[config.mk]
export PLATFORM = asap7
export DESIGN_NAME = bcd_ex3_seq_flat
export DESIGN_NICKNAME = d
export VERILOG_FILES = /design/src/rtl/bcd_ex3_pkg.sv /design/src/rtl/bcd_ex3_if.sv /design/src/rtl/bcd_ex3_digit.sv /design/src/rtl/bcd_ex3_seq.sv /design/src/flat_wrapper.sv
export SDC_FILE = /design/constraint.sdc
export NUM_CORES = 1
export LEC_CHECK = 0
export BUFFER_PORTS_ARGS = -buffer_cell BUFx2_ASAP7_75t_R
export CORE_MARGIN = 1.5
export CORE_UTILIZATION = 50
export CORNER = TC
export CTS_CLUSTER_DIAMETER = 50
export CTS_CLUSTER_SIZE = 14
export DETAILED_ROUTE_END_ITERATION = 12
export PLACE_DENSITY = 0.71
export SETUP_SLACK_MARGIN = 30.0
export SLEW_MARGIN = 20
export SYNTH_ARGS = -nofsm -noshare
export SYNTH_HDL_FRONTEND = slang
export SYNTH_SLANG_ARGS = --single-unit
[constraint.sdc]
# times in ps, capacitances in fF
create_clock -name clk_i -period 630 [get_ports clk_i]
set_input_delay 94.5 -clock clk_i [delete_from_list [all_inputs] [get_ports clk_i]]
set_output_delay 94.5 -clock clk_i [all_outputs]
set_load 3 [all_outputs]
[src/rtl/bcd_ex3_pkg.sv]
// Shared types and constants for the time-multiplexed BCD to Excess-3 sequencer.
package bcd_ex3_pkg;

  localparam int          DIGIT_W  = 4;
  localparam logic [3:0]  BCD_MAX  = 4'd9;
  localparam logic [3:0]  EX3_BIAS = 4'd3;

  typedef enum logic [1:0] {
    IDLE = 2'd0,
    CONV = 2'd1,
    DONE = 2'd2
  } state_t;

endpackage

[src/rtl/bcd_ex3_if.sv]
// Valid/ready word interface: producer side (BCD in) and consumer side (Excess-3 out).
interface bcd_ex3_if
  import bcd_ex3_pkg::*;
#(
  parameter int DIGITS = 4
);

  logic                      in_valid_i;
  logic                      in_ready_o;
  logic [DIGIT_W*DIGITS-1:0] bcd_i;
  logic                      out_valid_o;
  logic                      out_ready_i;
  logic [DIGIT_W*DIGITS-1:0] ex_o;
  logic                      err_o;

  modport master (
    output in_valid_i, bcd_i, out_ready_i,
    input  in_ready_o, out_valid_o, ex_o, err_o
  );

  modport slave (
    input  in_valid_i, bcd_i, out_ready_i,
    output in_ready_o, out_valid_o, ex_o, err_o
  );

endinterface

[src/rtl/bcd_ex3_digit.sv]
// Single-digit BCD to Excess-3 converter in gate form; only valid for inputs 0..9.
module bcd_ex3_digit (
  input  logic [3:0] bcd,
  output logic [3:0] ex
);

  logic b1_or_b0;

  // Don't-care minimisation over the unused codes 10..15.
  assign b1_or_b0 = bcd[1] | bcd[0];
  assign ex[3]    = bcd[3] | (bcd[2] & b1_or_b0);
  assign ex[2]    = bcd[2] ^ b1_or_b0;
  assign ex[1]    = ~(bcd[1] ^ bcd[0]);
  assign ex[0]    = ~bcd[0];

endmodule

[src/rtl/bcd_ex3_seq.sv]
// Converts a packed BCD word to Excess-3 one digit per clock through a single
// shared converter; digits above 9 produce a zero field and set a sticky error.
module bcd_ex3_seq
  import bcd_ex3_pkg::*;
#(
  parameter int DIGITS = 4
) (
  input  logic       clk_i,
  input  logic       rst_ni,
  bcd_ex3_if.slave   bus
);

  localparam int W     = DIGIT_W * DIGITS;
  localparam int IDX_W = (DIGITS > 1) ? $clog2(DIGITS) : 1;

  state_t             state_q;
  logic [W-1:0]       word_q;
  logic [W-1:0]       ex_q;
  logic               err_q;
  logic [IDX_W-1:0]   idx_q;
  logic               in_ready_q;
  logic               out_valid_q;

  logic [DIGIT_W-1:0] digit;
  logic [DIGIT_W-1:0] digit_ex;
  logic               digit_bad;
  logic               last_digit;

  assign digit      = word_q[idx_q*DIGIT_W +: DIGIT_W];
  assign digit_bad  = (digit > BCD_MAX);
  assign last_digit = (idx_q == IDX_W'(DIGITS - 1));

  bcd_ex3_digit u_digit (
    .bcd (digit),
    .ex  (digit_ex)
  );

  always_ff @(posedge clk_i or negedge rst_ni) begin
    if (!rst_ni) begin
      state_q     <= IDLE;
      word_q      <= '0;
      ex_q        <= '0;
      err_q       <= 1'b0;
      idx_q       <= '0;
      in_ready_q  <= 1'b1;
      out_valid_q <= 1'b0;
    end else begin
      unique case (state_q)
        IDLE: begin
          if (bus.in_valid_i) begin
            word_q     <= bus.bcd_i;
            ex_q       <= '0;
            err_q      <= 1'b0;
            idx_q      <= '0;
            in_ready_q <= 1'b0;
            state_q    <= CONV;
          end
        end
        CONV: begin
          ex_q[idx_q*DIGIT_W +: DIGIT_W] <= digit_bad ? '0 : digit_ex;
          if (digit_bad) begin
            err_q <= 1'b1;
          end
          if (last_digit) begin
            out_valid_q <= 1'b1;
            state_q     <= DONE;
          end else begin
            idx_q <= idx_q + IDX_W'(1);
          end
        end
        DONE: begin
          // Returning to IDLE re-opens the input only from the next cycle on.
          if (bus.out_ready_i) begin
            out_valid_q <= 1'b0;
            in_ready_q  <= 1'b1;
            state_q     <= IDLE;
          end
        end
        default: begin
          out_valid_q <= 1'b0;
          in_ready_q  <= 1'b1;
          state_q     <= IDLE;
        end
      endcase
    end
  end

  assign bus.in_ready_o  = in_ready_q;
  assign bus.out_valid_o = out_valid_q;
  assign bus.ex_o        = ex_q;
  assign bus.err_o       = err_q;

endmodule

[src/flat_wrapper.sv]
// flat-port wrapper written by rule: the top's interface ports become plain ports
module bcd_ex3_seq_flat import bcd_ex3_pkg::*;
#(
  parameter int DIGITS = 4
)
  (clk_i, rst_ni, bus_in_valid_i, bus_bcd_i, bus_out_ready_i, bus_in_ready_o, bus_out_valid_o, bus_ex_o, bus_err_o);
  bcd_ex3_if #(.DIGITS(DIGITS)) bus_i ();
  input  logic clk_i;
  input  logic rst_ni;
  input wire logic [$bits(bus_i.in_valid_i)-1:0] bus_in_valid_i;
  input wire logic [$bits(bus_i.bcd_i)-1:0] bus_bcd_i;
  input wire logic [$bits(bus_i.out_ready_i)-1:0] bus_out_ready_i;
  output wire logic [$bits(bus_i.in_ready_o)-1:0] bus_in_ready_o;
  output wire logic [$bits(bus_i.out_valid_o)-1:0] bus_out_valid_o;
  output wire logic [$bits(bus_i.ex_o)-1:0] bus_ex_o;
  output wire logic [$bits(bus_i.err_o)-1:0] bus_err_o;
  assign bus_i.in_valid_i = bus_in_valid_i;
  assign bus_i.bcd_i = bus_bcd_i;
  assign bus_i.out_ready_i = bus_out_ready_i;
  assign bus_in_ready_o = bus_i.in_ready_o;
  assign bus_out_valid_o = bus_i.out_valid_o;
  assign bus_ex_o = bus_i.ex_o;
  assign bus_err_o = bus_i.err_o;
  bcd_ex3_seq #(.DIGITS(DIGITS)) u_core (.clk_i(clk_i), .rst_ni(rst_ni), .bus(bus_i));
endmodule
==> results of run 1 <==
[cell usage after synthesis (all sizes together)]
| cell | instances |
|---|---|
| AND2 | 10 |
| AND3 | 4 |
| AND4 | 2 |
| AO21 | 23 |
| AO211 | 8 |
| AO22 | 1 |
| AO31 | 3 |
| AO32 | 3 |
| AOI211 | 6 |
| AOI22 | 2 |
| BUF | 9 |
| DFFASRHQN | 39 |
| INV | 30 |
| NAND2 | 4 |
| NOR2 | 21 |
| OA21 | 4 |
| OA211 | 3 |
| OAI21 | 2 |
| OAI22 | 12 |
| OR2 | 3 |
| OR3 | 5 |
| OR4 | 3 |
| TIEHI | 1 |
[worst reg2reg max path, stage delays in order, from the launching register on]
cell         delay, ps
DFFASRHQNx1        114
INVx3               57
AOI211x1            38
OR4x1               52
OAI21x1             31
AO32x1              29
[per-stage QoR]
step,util (%),std cells
3_3_place_gp,61.11,322
6_report,62.44,330
2_1_floorplan,-,236
4_1_cts,62.44,330
3_5_place_dp,61.11,322
5_1_grt,62.44,330
[state kept, by name (all words and copies together), names as in the netlist]
name / flops
u_core.bus.err_o: 1
u_core.bus.ex_o: 16
u_core.bus.in_ready_o: 1
u_core.bus.out_valid_o: 1
u_core.idx_q: 2
u_core.state_q: 2
u_core.word_q: 16
[final cells by class]
class | count | area, µm²
Clock buffer | 8 | 0.7873
Fill cell | 323 | 22.23
Inverter | 30 | 1.356
Multi-Input combinational cell | 119 | 13.84
Sequential cell | 39 | 14.78
Tap cell | 56 | 1.633
Tie cell | 39 | 1.706
Timing Repair Buffer | 39 | 2.858
[logic make-up (layout without fill, tap and decap cells)]
family | after synthesis | in the layout
buffers and inverters | 39 | 77
and+or+nand+nor | 52 | 52
AOI/OAI and AO/OA | 67 | 67
DFF | 39 | 39
other | 1 | 39
[worst min path at each step]
| stage | from | end | slack (ps) | depth (start not counted) |
|---|---|---|---|---|
| after floorplan | u_core.bus.ex_o[0] | u_core.bus.ex_o[0] | 55 | 1 |
| after global placement | u_core.bus.ex_o[15] | u_core.bus.ex_o[15] | 57 | 1 |
| after detailed placement | u_core.bus.ex_o[1] | u_core.bus.ex_o[1] | 58 | 1 |
| after CTS | bus_bcd_i[15] | u_core.word_q[15] | 55 | 2 |
| after global routing | bus_bcd_i[15] | u_core.word_q[15] | 51 | 2 |
| final | bus_bcd_i[15] | u_core.word_q[15] | 55 | 2 |
[metal layers]
layer  wire, µm  part of all wire, %  track usage (%)  up-vias
M4           39                  7.5            2.294       23
M2          207                   40            12.11     1046
M1            -                    -                -      791
M5           22                  4.2            1.957        0
M3          253                   48            10.64       76
M7            0                    0                0        -
M6            0                    0                0        0
[where the power goes]
part | switching, µW | total [µW] | internal, µW
logic | 141 | 250 | 109
clock network | 22.5 | 42.7 | 20.2
registers | 36.1 | 147 | 111
total | 200 | 440 | 240
==> results.md, run 1 <==
* IO buf count at 38
* Ant. Diodes at 0
* Fmax at 2961 MHz
* CP Cell Sequence: INVx3 -> AOI211x1 -> OR4x1 -> OAI21x1 -> AO32x1
* Setup WS pre-CTS at 296.7 ps
* Yosys reg bits at 39
* Initial Util at 52.07%
* Yosys top cell area share at 47.97%
* RD Place Congestion at 0.5498
* TNS Setup at 0 ps
* R2R setup slack at 292 ps
* Main combinational cell family by area after synthesis: compound AO/OA/AOI/OAI gates
* Worst reg2reg startpoint: u_core.idx_q[1]
* Layout Cell Area excl Fill at 36.96 µm²
* R2R depth at 5
* Die area at 117.7 µm²
* Clk buf depth at 2
* Worst VDD drop at 2.673 mV
* Biggest area consumer among synthesized cells: DFFASRHQNx1
* Drt pass-1 iters at 2
* GRT overflow at 0
* Pleak at 0.02151 µW
* Area Growth Syn to Fin at 19.92%
* Final slew viol count at 0
* ANT nets after route at 0
* Crit-path slowest cell: DFFASRHQNx1
* Routed WL per cell at 1.585 µm
* Cell count after synthesis at 198
* Synth unique cells at 28
* Crit Path Max Fanout at 19
* Worst Clk Skew at 5.814 ps
* I/O pins at 39
* XOR/XNOR Fraction of Synth Area at 0%
* Skew-Pair Late Insertion Delay at 53 ps
* Die height at 10.85 µm
* CTS tree: built
* Wire length of the first global-routing pass at 866 µm
* H-tree levels at 2
* Critical R2R Capture: u_core.bus.ex_o[2]
* PwrDens at 11910 nW/µm²
* DP HPWL at 413.7 µm
* Vias at 1936
* Die X at 10.85 µm
* Setup CP Type: flop to flop
* Vias in the first global route at 1834
* Required @ worst endpoint at 666 ps
* Synth Cell Area at 30.82 µm²
* Number of DRC markers in iteration 0 at 41
* Placement Cell Area at 36.17 µm²
* Total power at 440.4 µW
* # clock sinks at 39
* Fin nets at 293
* Resized Gates After CTS at 0
* Critical Path Stages at 5
* Least-Margin Pin Slew at 166.8 ps
* Post-CTS setup buffers at 0
* Compound-Gate Fraction of Synth Area at 29.66%
* Crit-path max cell delay at 114 ps
* Vias/cell at 5.867
* Final WS setup at 292.2 ps
* Hold-fix buffers, CTS at 0
* Buf/Inv on CP at 1
* Final worst-path cycle share at 53.61%
* Worst hold path type: input port to flop
* Critical Path End: u_core.bus.ex_o[2]
* Setup crit start kind: flop
* Critical path data arrival time at 374 ps
* MaxCap Viol Count at 0
* Outcome: finished, final reports clean
* Post-Syn Area per Cell at 0.1557 µm²
* Core Area at 59.19 µm²
* Sequential fraction of the synthesis area at 47.97%
* Final hold violation count at 0
* Clock root buffer: BUFx2
* # setup viols final at 0
* Worst setup startpoint: u_core.idx_q[1]
* Simple-Gate Fraction of Synth Area at 15.23%
* Final hold slack at 55.14 ps
* Endpoint type of the worst setup path: flop
* Tot GR Track Use at 5.521%
* Largest cells by area after synthesis: DFFASRHQNx1, AO21x1, AO211x2
* CP top delay family: flip-flops
* Final WL at 523 µm
* Rel. slew slack at 47.89%
* Tmin final at 337.8 ps
* RSZ-0062 raised after global routing: false
* CTS clk-pin slew, worst paths at 35 ps
* YS warnings at 1
* Cts bufs inserted at 5
* Post-synthesis adder-cell area fraction at 0%
* Pin count of the biggest net entering global routing at 40
* DRC violations left at 0
* Commonest non-fill, non-tap cells in the layout: BUFx2, DFFASRHQNx1, TIEHIx1
* Number of cell rows at 28
* Fraction of layout cells with a size suffix above 1 at 29.56%
* Commonest non-fill, non-tap cell in the layout: BUFx2
Note: power is estimated with default switching activity, not from simulation.
==> run 2: changes to the inputs <==
==> constraint.sdc (replaced) <==
# times in ps, capacitances in fF
create_clock -name clk_i -period 333 [get_ports clk_i]
set_input_delay 49.95 -clock clk_i [delete_from_list [all_inputs] [get_ports clk_i]]
set_output_delay 49.95 -clock clk_i [all_outputs]
set_load 3 [all_outputs]
==> results.md, run 2 (synthesis gave the netlist of run 1 again) <==
* IO buf count at 38 (unchanged)
* Core Area at 59.19 µm² (unchanged)
* Min-Delay Endpoint: u_core.word_q[13] (was u_core.word_q[15])
* # clock sinks at 39 (unchanged)
* Number of cell rows at 28 (unchanged)
* Worst Clk Skew at 4.913 ps (was 5.814 ps)
* Initial Util at 52.07% (unchanged)
* RD Place Congestion at 0.5340 (was 0.5498)
* Pin count of the biggest net entering global routing at 40 (unchanged)
* Area Growth Syn to Fin at 20.15% (was 19.92%)
* Skew-Pair Late Insertion Delay at 52 ps (was 53 ps)
* H-tree levels at 2 (unchanged)
* Fin cells at 332 (was 330)
* Fin nets at 297 (was 293)
* Cells after DPL at 324 (was 322)
* Clk buf depth at 2 (unchanged)
* Hold depth at 2 (unchanged)
* Pleak at 0.02161 µW (was 0.02151 µW)
* Setup CP Type: flop to flop (unchanged)
* Outcome: finished, final reports clean (unchanged)
* DRC violations left at 0 (unchanged)
* TNS Setup at 0 ps (unchanged)
* Vias/cell at 6.030 (was 5.867)
* CTS clk-pin slew, worst paths at 32 ps (was 35 ps)
* Worst hold path type: input port to flop (unchanged)
* Die X at 10.85 µm (unchanged)
* Drt pass-1 iters at 2 (unchanged)
* Wire length of the first global-routing pass at 904 µm (was 866 µm)
* Vias in the first global route at 1892 (was 1834)
* CTS tree: built (unchanged)
* M3 wire len at 266 µm (was 253 µm)
* Final WL at 541 µm (was 523 µm)
* M2 WL at 212 µm (was 207 µm)
* Ant. Diodes at 0 (unchanged)
* Die area at 117.7 µm² (unchanged)
* Number of DRC markers in iteration 0 at 23 (was 41)
* Hold-fix buffers, CTS at 0 (unchanged)
* DP HPWL at 420.8 µm (was 413.7 µm)
* Critical path data arrival time at 341 ps (was 374 ps)
* Cts bufs inserted at 5 (unchanged)
* Setup WS pre-CTS at 37.57 ps (was 296.7 ps)
* Hold path start: bus_bcd_i[13] (was bus_bcd_i[15])
* Rel. slew slack at 47.46% (was 47.89%)
* Worst reg2reg startpoint: u_core.idx_q[1] (unchanged)
* Final worst-path cycle share at 88.05% (was 53.61%)
* Final WS setup at 39.80 ps (was 292.2 ps)
* Final hold violation count at 0 (unchanged)
* Setup crit start kind: flop (unchanged)
* Final hold slack at 12.94 ps (was 55.14 ps)
* MaxCap Viol Count at 0 (unchanged)
* Fraction of layout cells with a size suffix above 1 at 30.07% (was 29.56%)
* Critical R2R Capture: u_core.bus.ex_o[2] (unchanged)
* Final slew viol count at 0 (unchanged)
* Worst VDD drop at 5.525 mV (was 2.673 mV)
* Endpoint type of the worst setup path: flop (unchanged)
* RSZ-0062 raised after global routing: false (unchanged)
* Commonest non-fill, non-tap cell in the layout: BUFx2 (unchanged)
* Clock root buffer: BUFx2 (unchanged)
* Commonest non-fill, non-tap cells in the layout: BUFx2, DFFASRHQNx1, TIEHIx1 (unchanged)
* # setup viols final at 0 (unchanged)
* I/O pins at 39 (unchanged)
* R2R setup slack at 40 ps (was 292 ps)
* PwrDens at 22350 nW/µm² (was 11910 nW/µm²)
* Crit Path Max Fanout at 6 (was 19)
* Tot GR Track Use at 5.729% (was 5.521%)
* M4 WL post-DR at 42 µm (was 39 µm)
* R2R depth at 6 (was 5)
* Tmin final at 293.2 ps (was 337.8 ps)
* Die height at 10.85 µm (unchanged)
* Vias at 2002 (was 1936)
* GRT overflow at 0 (unchanged)
* Fmax at 3411 MHz (was 2961 MHz)
* Routed WL per cell at 1.630 µm (was 1.585 µm)
* Least-Margin Pin Slew at 168.1 ps (was 166.8 ps)
* ANT nets after route at 0 (unchanged)
* Required @ worst endpoint at 381 ps (was 666 ps)
==> run 2: cell types whose count changed in the layout (fill, tap and decap cells not counted), sizes merged <==
cell,previous run,this run
BUF,47,49
==> run 2: worst max-delay path by stage <==
stage,startpoint,end,cells past startpoint
3_3_place_gp,u_core.idx_q[1],u_core.bus.ex_o[0],5
2_1_floorplan,u_core.idx_q[1],u_core.bus.ex_o[0],6
6_report,u_core.idx_q[1],u_core.bus.ex_o[2],6
4_1_cts,u_core.idx_q[1],u_core.bus.ex_o[2],5
5_1_grt,u_core.idx_q[1],u_core.bus.ex_o[2],5
3_5_place_dp,u_core.idx_q[1],u_core.bus.ex_o[2],5
==> run 2: power by group <==
| part | leakage, µW | internal, µW | switching, µW |
|---|---|---|---|
| Clock | 0.000409 | 18.4 | 40.0 |
| Sequential | 0.00635 | 211 | 56.4 |
| Combinational | 0.0149 | 215 | 287 |
| Total | 0.0216 | 444 | 383 |
==> run 2: per-stage QoR <==
step	total power (µW)	util, %	instance area [µm²]
6_report	827.5	62.56	37.03
5_1_grt	861.0	62.56	37.03
4_1_cts	824.5	62.24	36.84
3_5_place_dp	768.6	61.50	36.41
3_3_place_gp	765.4	61.50	36.41
2_1_floorplan	697.6	-	32.48
==> run 2: worst max-delay path: stages (launching register included) <==
cell and delay, ps:
DFFASRHQNx1 90, BUFx3 32, AND2x2 20, AO211x2 28
OA211x2 42, OR3x2 44, AO32x1 32
==> run 2: cell type report <==
cell class,count,area [µm²]
Fill cell,340,22.16
Tap cell,56,1.633
Sequential cell,39,14.78
Inverter,30,1.371
Clock buffer,6,0.4374
Tie cell,39,1.706
Timing Repair Buffer,43,3.266
Multi-Input combinational cell,119,13.84
==> run 2: repair_timing <==
action | CTS | global route
setup buffers | 0 | 2
endpoints found under the setup margin | 0 | 8
gates resized for setup | 0 | 1
==> run 2: metal layers <==
| metal | GRT usage, % | part of all wire, % | up-vias |
|---|---|---|---|
| M7 | 0 | 0 | - |
| M6 | 0 | 0 | 0 |
| M5 | 1.854 | 3.5 | 0 |
| M4 | 2.261 | 7.8 | 23 |
| M3 | 11.04 | 49 | 92 |
| M2 | 12.84 | 39 | 1090 |
| M1 | - | - | 797 |
==> run 3: changes to the inputs <==
--- a/config.mk
+++ b/config.mk
@@ -12,9 +12,9 @@
 export CTS_CLUSTER_DIAMETER = 50
 export CTS_CLUSTER_SIZE = 14
 export DETAILED_ROUTE_END_ITERATION = 12
-export PLACE_DENSITY = 0.71
+export PLACE_DENSITY = 0.81
 export SETUP_SLACK_MARGIN = 30.0
-export SLEW_MARGIN = 20
+export SLEW_MARGIN = 0
 export SYNTH_ARGS = -nofsm -noshare
 export SYNTH_HDL_FRONTEND = slang
 export SYNTH_SLANG_ARGS = --single-unit
==> results.md, run 3 (synthesis gave the netlist of run 1 again) <==
* Cells after DPL at 325 (was 324)
* Clock power frac at 9.1% (was 7.1%)
* Setup crit start kind: flop (unchanged)
* RSZ-0062 raised after global routing: false (unchanged)
* Critical R2R Capture: u_core.bus.ex_o[0] (was u_core.bus.ex_o[2])
* Commonest non-fill, non-tap cells in the layout: BUFx2, DFFASRHQNx1, TIEHIx1 (unchanged)
* Required @ worst endpoint at 369 ps (was 381 ps)
* Fin nets at 300 (was 297)
* Ant. Diodes at 0 (unchanged)
* MaxCap Viol Count at 0 (unchanged)
* Switching power of the nets at 388.2 µW (was 383.2 µW)
* Switching share of power at 46.11% (was 46.30%)
* Cts bufs inserted at 5 (unchanged)
* Core Area at 59.19 µm² (unchanged)
* Commonest non-fill, non-tap cell in the layout: BUFx2 (unchanged)
* Number of DRC markers in iteration 0 at 32 (was 23)
* Fin util at 63.35% (was 62.56%)
* Least-Margin Pin Slew at 110.1 ps (was 168.1 ps)
* Rel. slew slack at 65.59% (was 47.46%)
* Setup WS pre-CTS at 36.30 ps (was 37.57 ps)
* Tmin final at 294.4 ps (was 293.2 ps)
* Worst reg2reg startpoint: u_core.idx_q[1] (unchanged)
* Setup CP Type: flop to flop (unchanged)
* ANT nets after route at 0 (unchanged)
* Final slew viol count at 0 (unchanged)
* Outcome: finished, final reports clean (unchanged)
* DP HPWL at 405.5 µm (was 420.8 µm)
* Tot GR Track Use at 5.550% (was 5.729%)
* Routed WL per cell at 1.555 µm (was 1.630 µm)
* R2R depth at 6 (unchanged)
* Vias/cell at 5.997 (was 6.030)
* Combinational Power Share at 59.1% (was 60.6%)
* Int Pwr at 453.7 µW (was 444.4 µW)
* Clock root buffer: BUFx2 (unchanged)
* IO buf count at 38 (unchanged)
* Die X at 10.85 µm (unchanged)
* TNS Setup at 0 ps (unchanged)
* Pleak at 0.02212 µW (was 0.02161 µW)
* Final WL at 524 µm (was 541 µm)
* Part of the power in registers at 31.8% (was 32.3%)
* Fin cells at 337 (was 332)
* Skew-Pair Late Insertion Delay at 54 ps (was 52 ps)
* CTS tree: built (unchanged)
* Worst VDD drop at 5.695 mV (was 5.525 mV)
* Die height at 10.85 µm (unchanged)
* Final worst-path cycle share at 88.42% (was 88.05%)
* Final WS setup at 38.56 ps (was 39.80 ps)
* Endpoint type of the worst setup path: flop (unchanged)
* GRT overflow at 0 (unchanged)
* Clk buf depth at 2 (unchanged)
* Worst setup startpoint: u_core.idx_q[1] (unchanged)
* Vias in the first global route at 1932 (was 1892)
* Worst Clk Skew at 5.414 ps (was 4.913 ps)
* Area Growth Syn to Fin at 21.67% (was 20.15%)
* Critical Path End: u_core.bus.ex_o[0] (was u_core.bus.ex_o[2])
* Drt pass-1 iters at 4 (was 2)
* Number of cell rows at 28 (unchanged)
* PwrDens at 22450 nW/µm² (was 22350 nW/µm²)
* RD Place Congestion at 0.5227 (was 0.5340)
* Fmax at 3396 MHz (was 3411 MHz)
* Crit Path Max Fanout at 8 (was 6)
* Wire length of the first global-routing pass at 874 µm (was 904 µm)
* Worst hold path type: input port to async pin (was input port to flop)
* Final hold violation count at 0 (unchanged)
* DRC violations left at 0 (unchanged)
* # setup viols final at 0 (unchanged)
* Initial Util at 52.07% (unchanged)
* Critical path data arrival time at 330 ps (was 341 ps)
* R2R setup slack at 39 ps (was 40 ps)
* Pin count of the biggest net entering global routing at 39 (was 40)
* I/O pins at 39 (unchanged)
* # clock sinks at 39 (unchanged)
* Die area at 117.7 µm² (unchanged)
* Fraction of layout cells with a size suffix above 1 at 31.32% (was 30.07%)
* CTS clk-pin slew, worst paths at 38 ps (was 32 ps)
* Vias at 2021 (was 2002)
* H-tree levels at 2 (unchanged)
[run 3: cell types whose count changed in the layout (fill, tap and decap cells not counted)]
cell    change
INVx3       +1
INVx6       +1
BUFx3       +2
BUFx6f      -1
BUFx8       +1
BUFx2       +1
[run 3: worst min-delay path by stage]
| stage | end | from |
|---|---|---|
| after detailed placement | u_core.bus.in_ready_o | rst_ni |
| after global routing | u_core.bus.in_ready_o | rst_ni |
| after global placement | u_core.bus.in_ready_o | rst_ni |
| after floorplan | u_core.bus.in_ready_o | rst_ni |
| after CTS | u_core.bus.in_ready_o | rst_ni |
| final | u_core.bus.in_ready_o | rst_ni |
[run 3: worst max-delay path, cell delays in order, from the launching register on]
cell,delay (ps)
DFFASRHQNx1,94
BUFx3,38
AND2x2,25
AOI211x1,14
OR4x1,46
AO21x1,39
OAI22x1,20
[run 3: area by class of cell]
cell class,count,area (µm²)
sequential,39,14.78
tie,39,1.706
fill,312,21.70
clock inverter,2,0.1895
timing repair buffer,46,3.441
multi-input combinational,119,13.84
tap,56,1.633
inverter,30,1.371
clock buffer,6,0.5395
[run 3: per-layer routing]
layer	global-route usage [%]	wire length [µm]	share of wire, %
M2	12.02	201	38
M3	10.97	256	49
M4	2.161	46	8.8
M5	1.922	20	3.8
M6	0	0	0
M7	0	0	0
[run 3: power groups by stage]
stage          combinational, µW  sequential, µW  clock, µW
3_5_place_dp                 491             272          0
3_3_place_gp                 487             272          0
5_1_grt                      520             273       82.5
6_report                     497             268       76.5
2_1_floorplan                438             259          0
4_1_cts                      492             268       78.0
[run 3: what timing repair did]
item                                   4_1_cts  5_1_grt
setup buffers                                0        2
gates resized for setup                      0        1
hold buffers                                 2        0
endpoints found under the hold margin        1        0
setup endpoints to repair                    0       10
[run 3: per-stage QoR]
step | instance area (µm²) | hold slack (ps) | power [µW]
6_report | 37.50 | 6.650 | 842.0
5_1_grt | 37.50 | 2.492 | 875.0
4_1_cts | 37.31 | 5.025 | 838.8
3_5_place_dp | 36.44 | 41.06 | 763.4
3_3_place_gp | 36.44 | 40.99 | 759.4
2_1_floorplan | 32.48 | 23.28 | 697.6
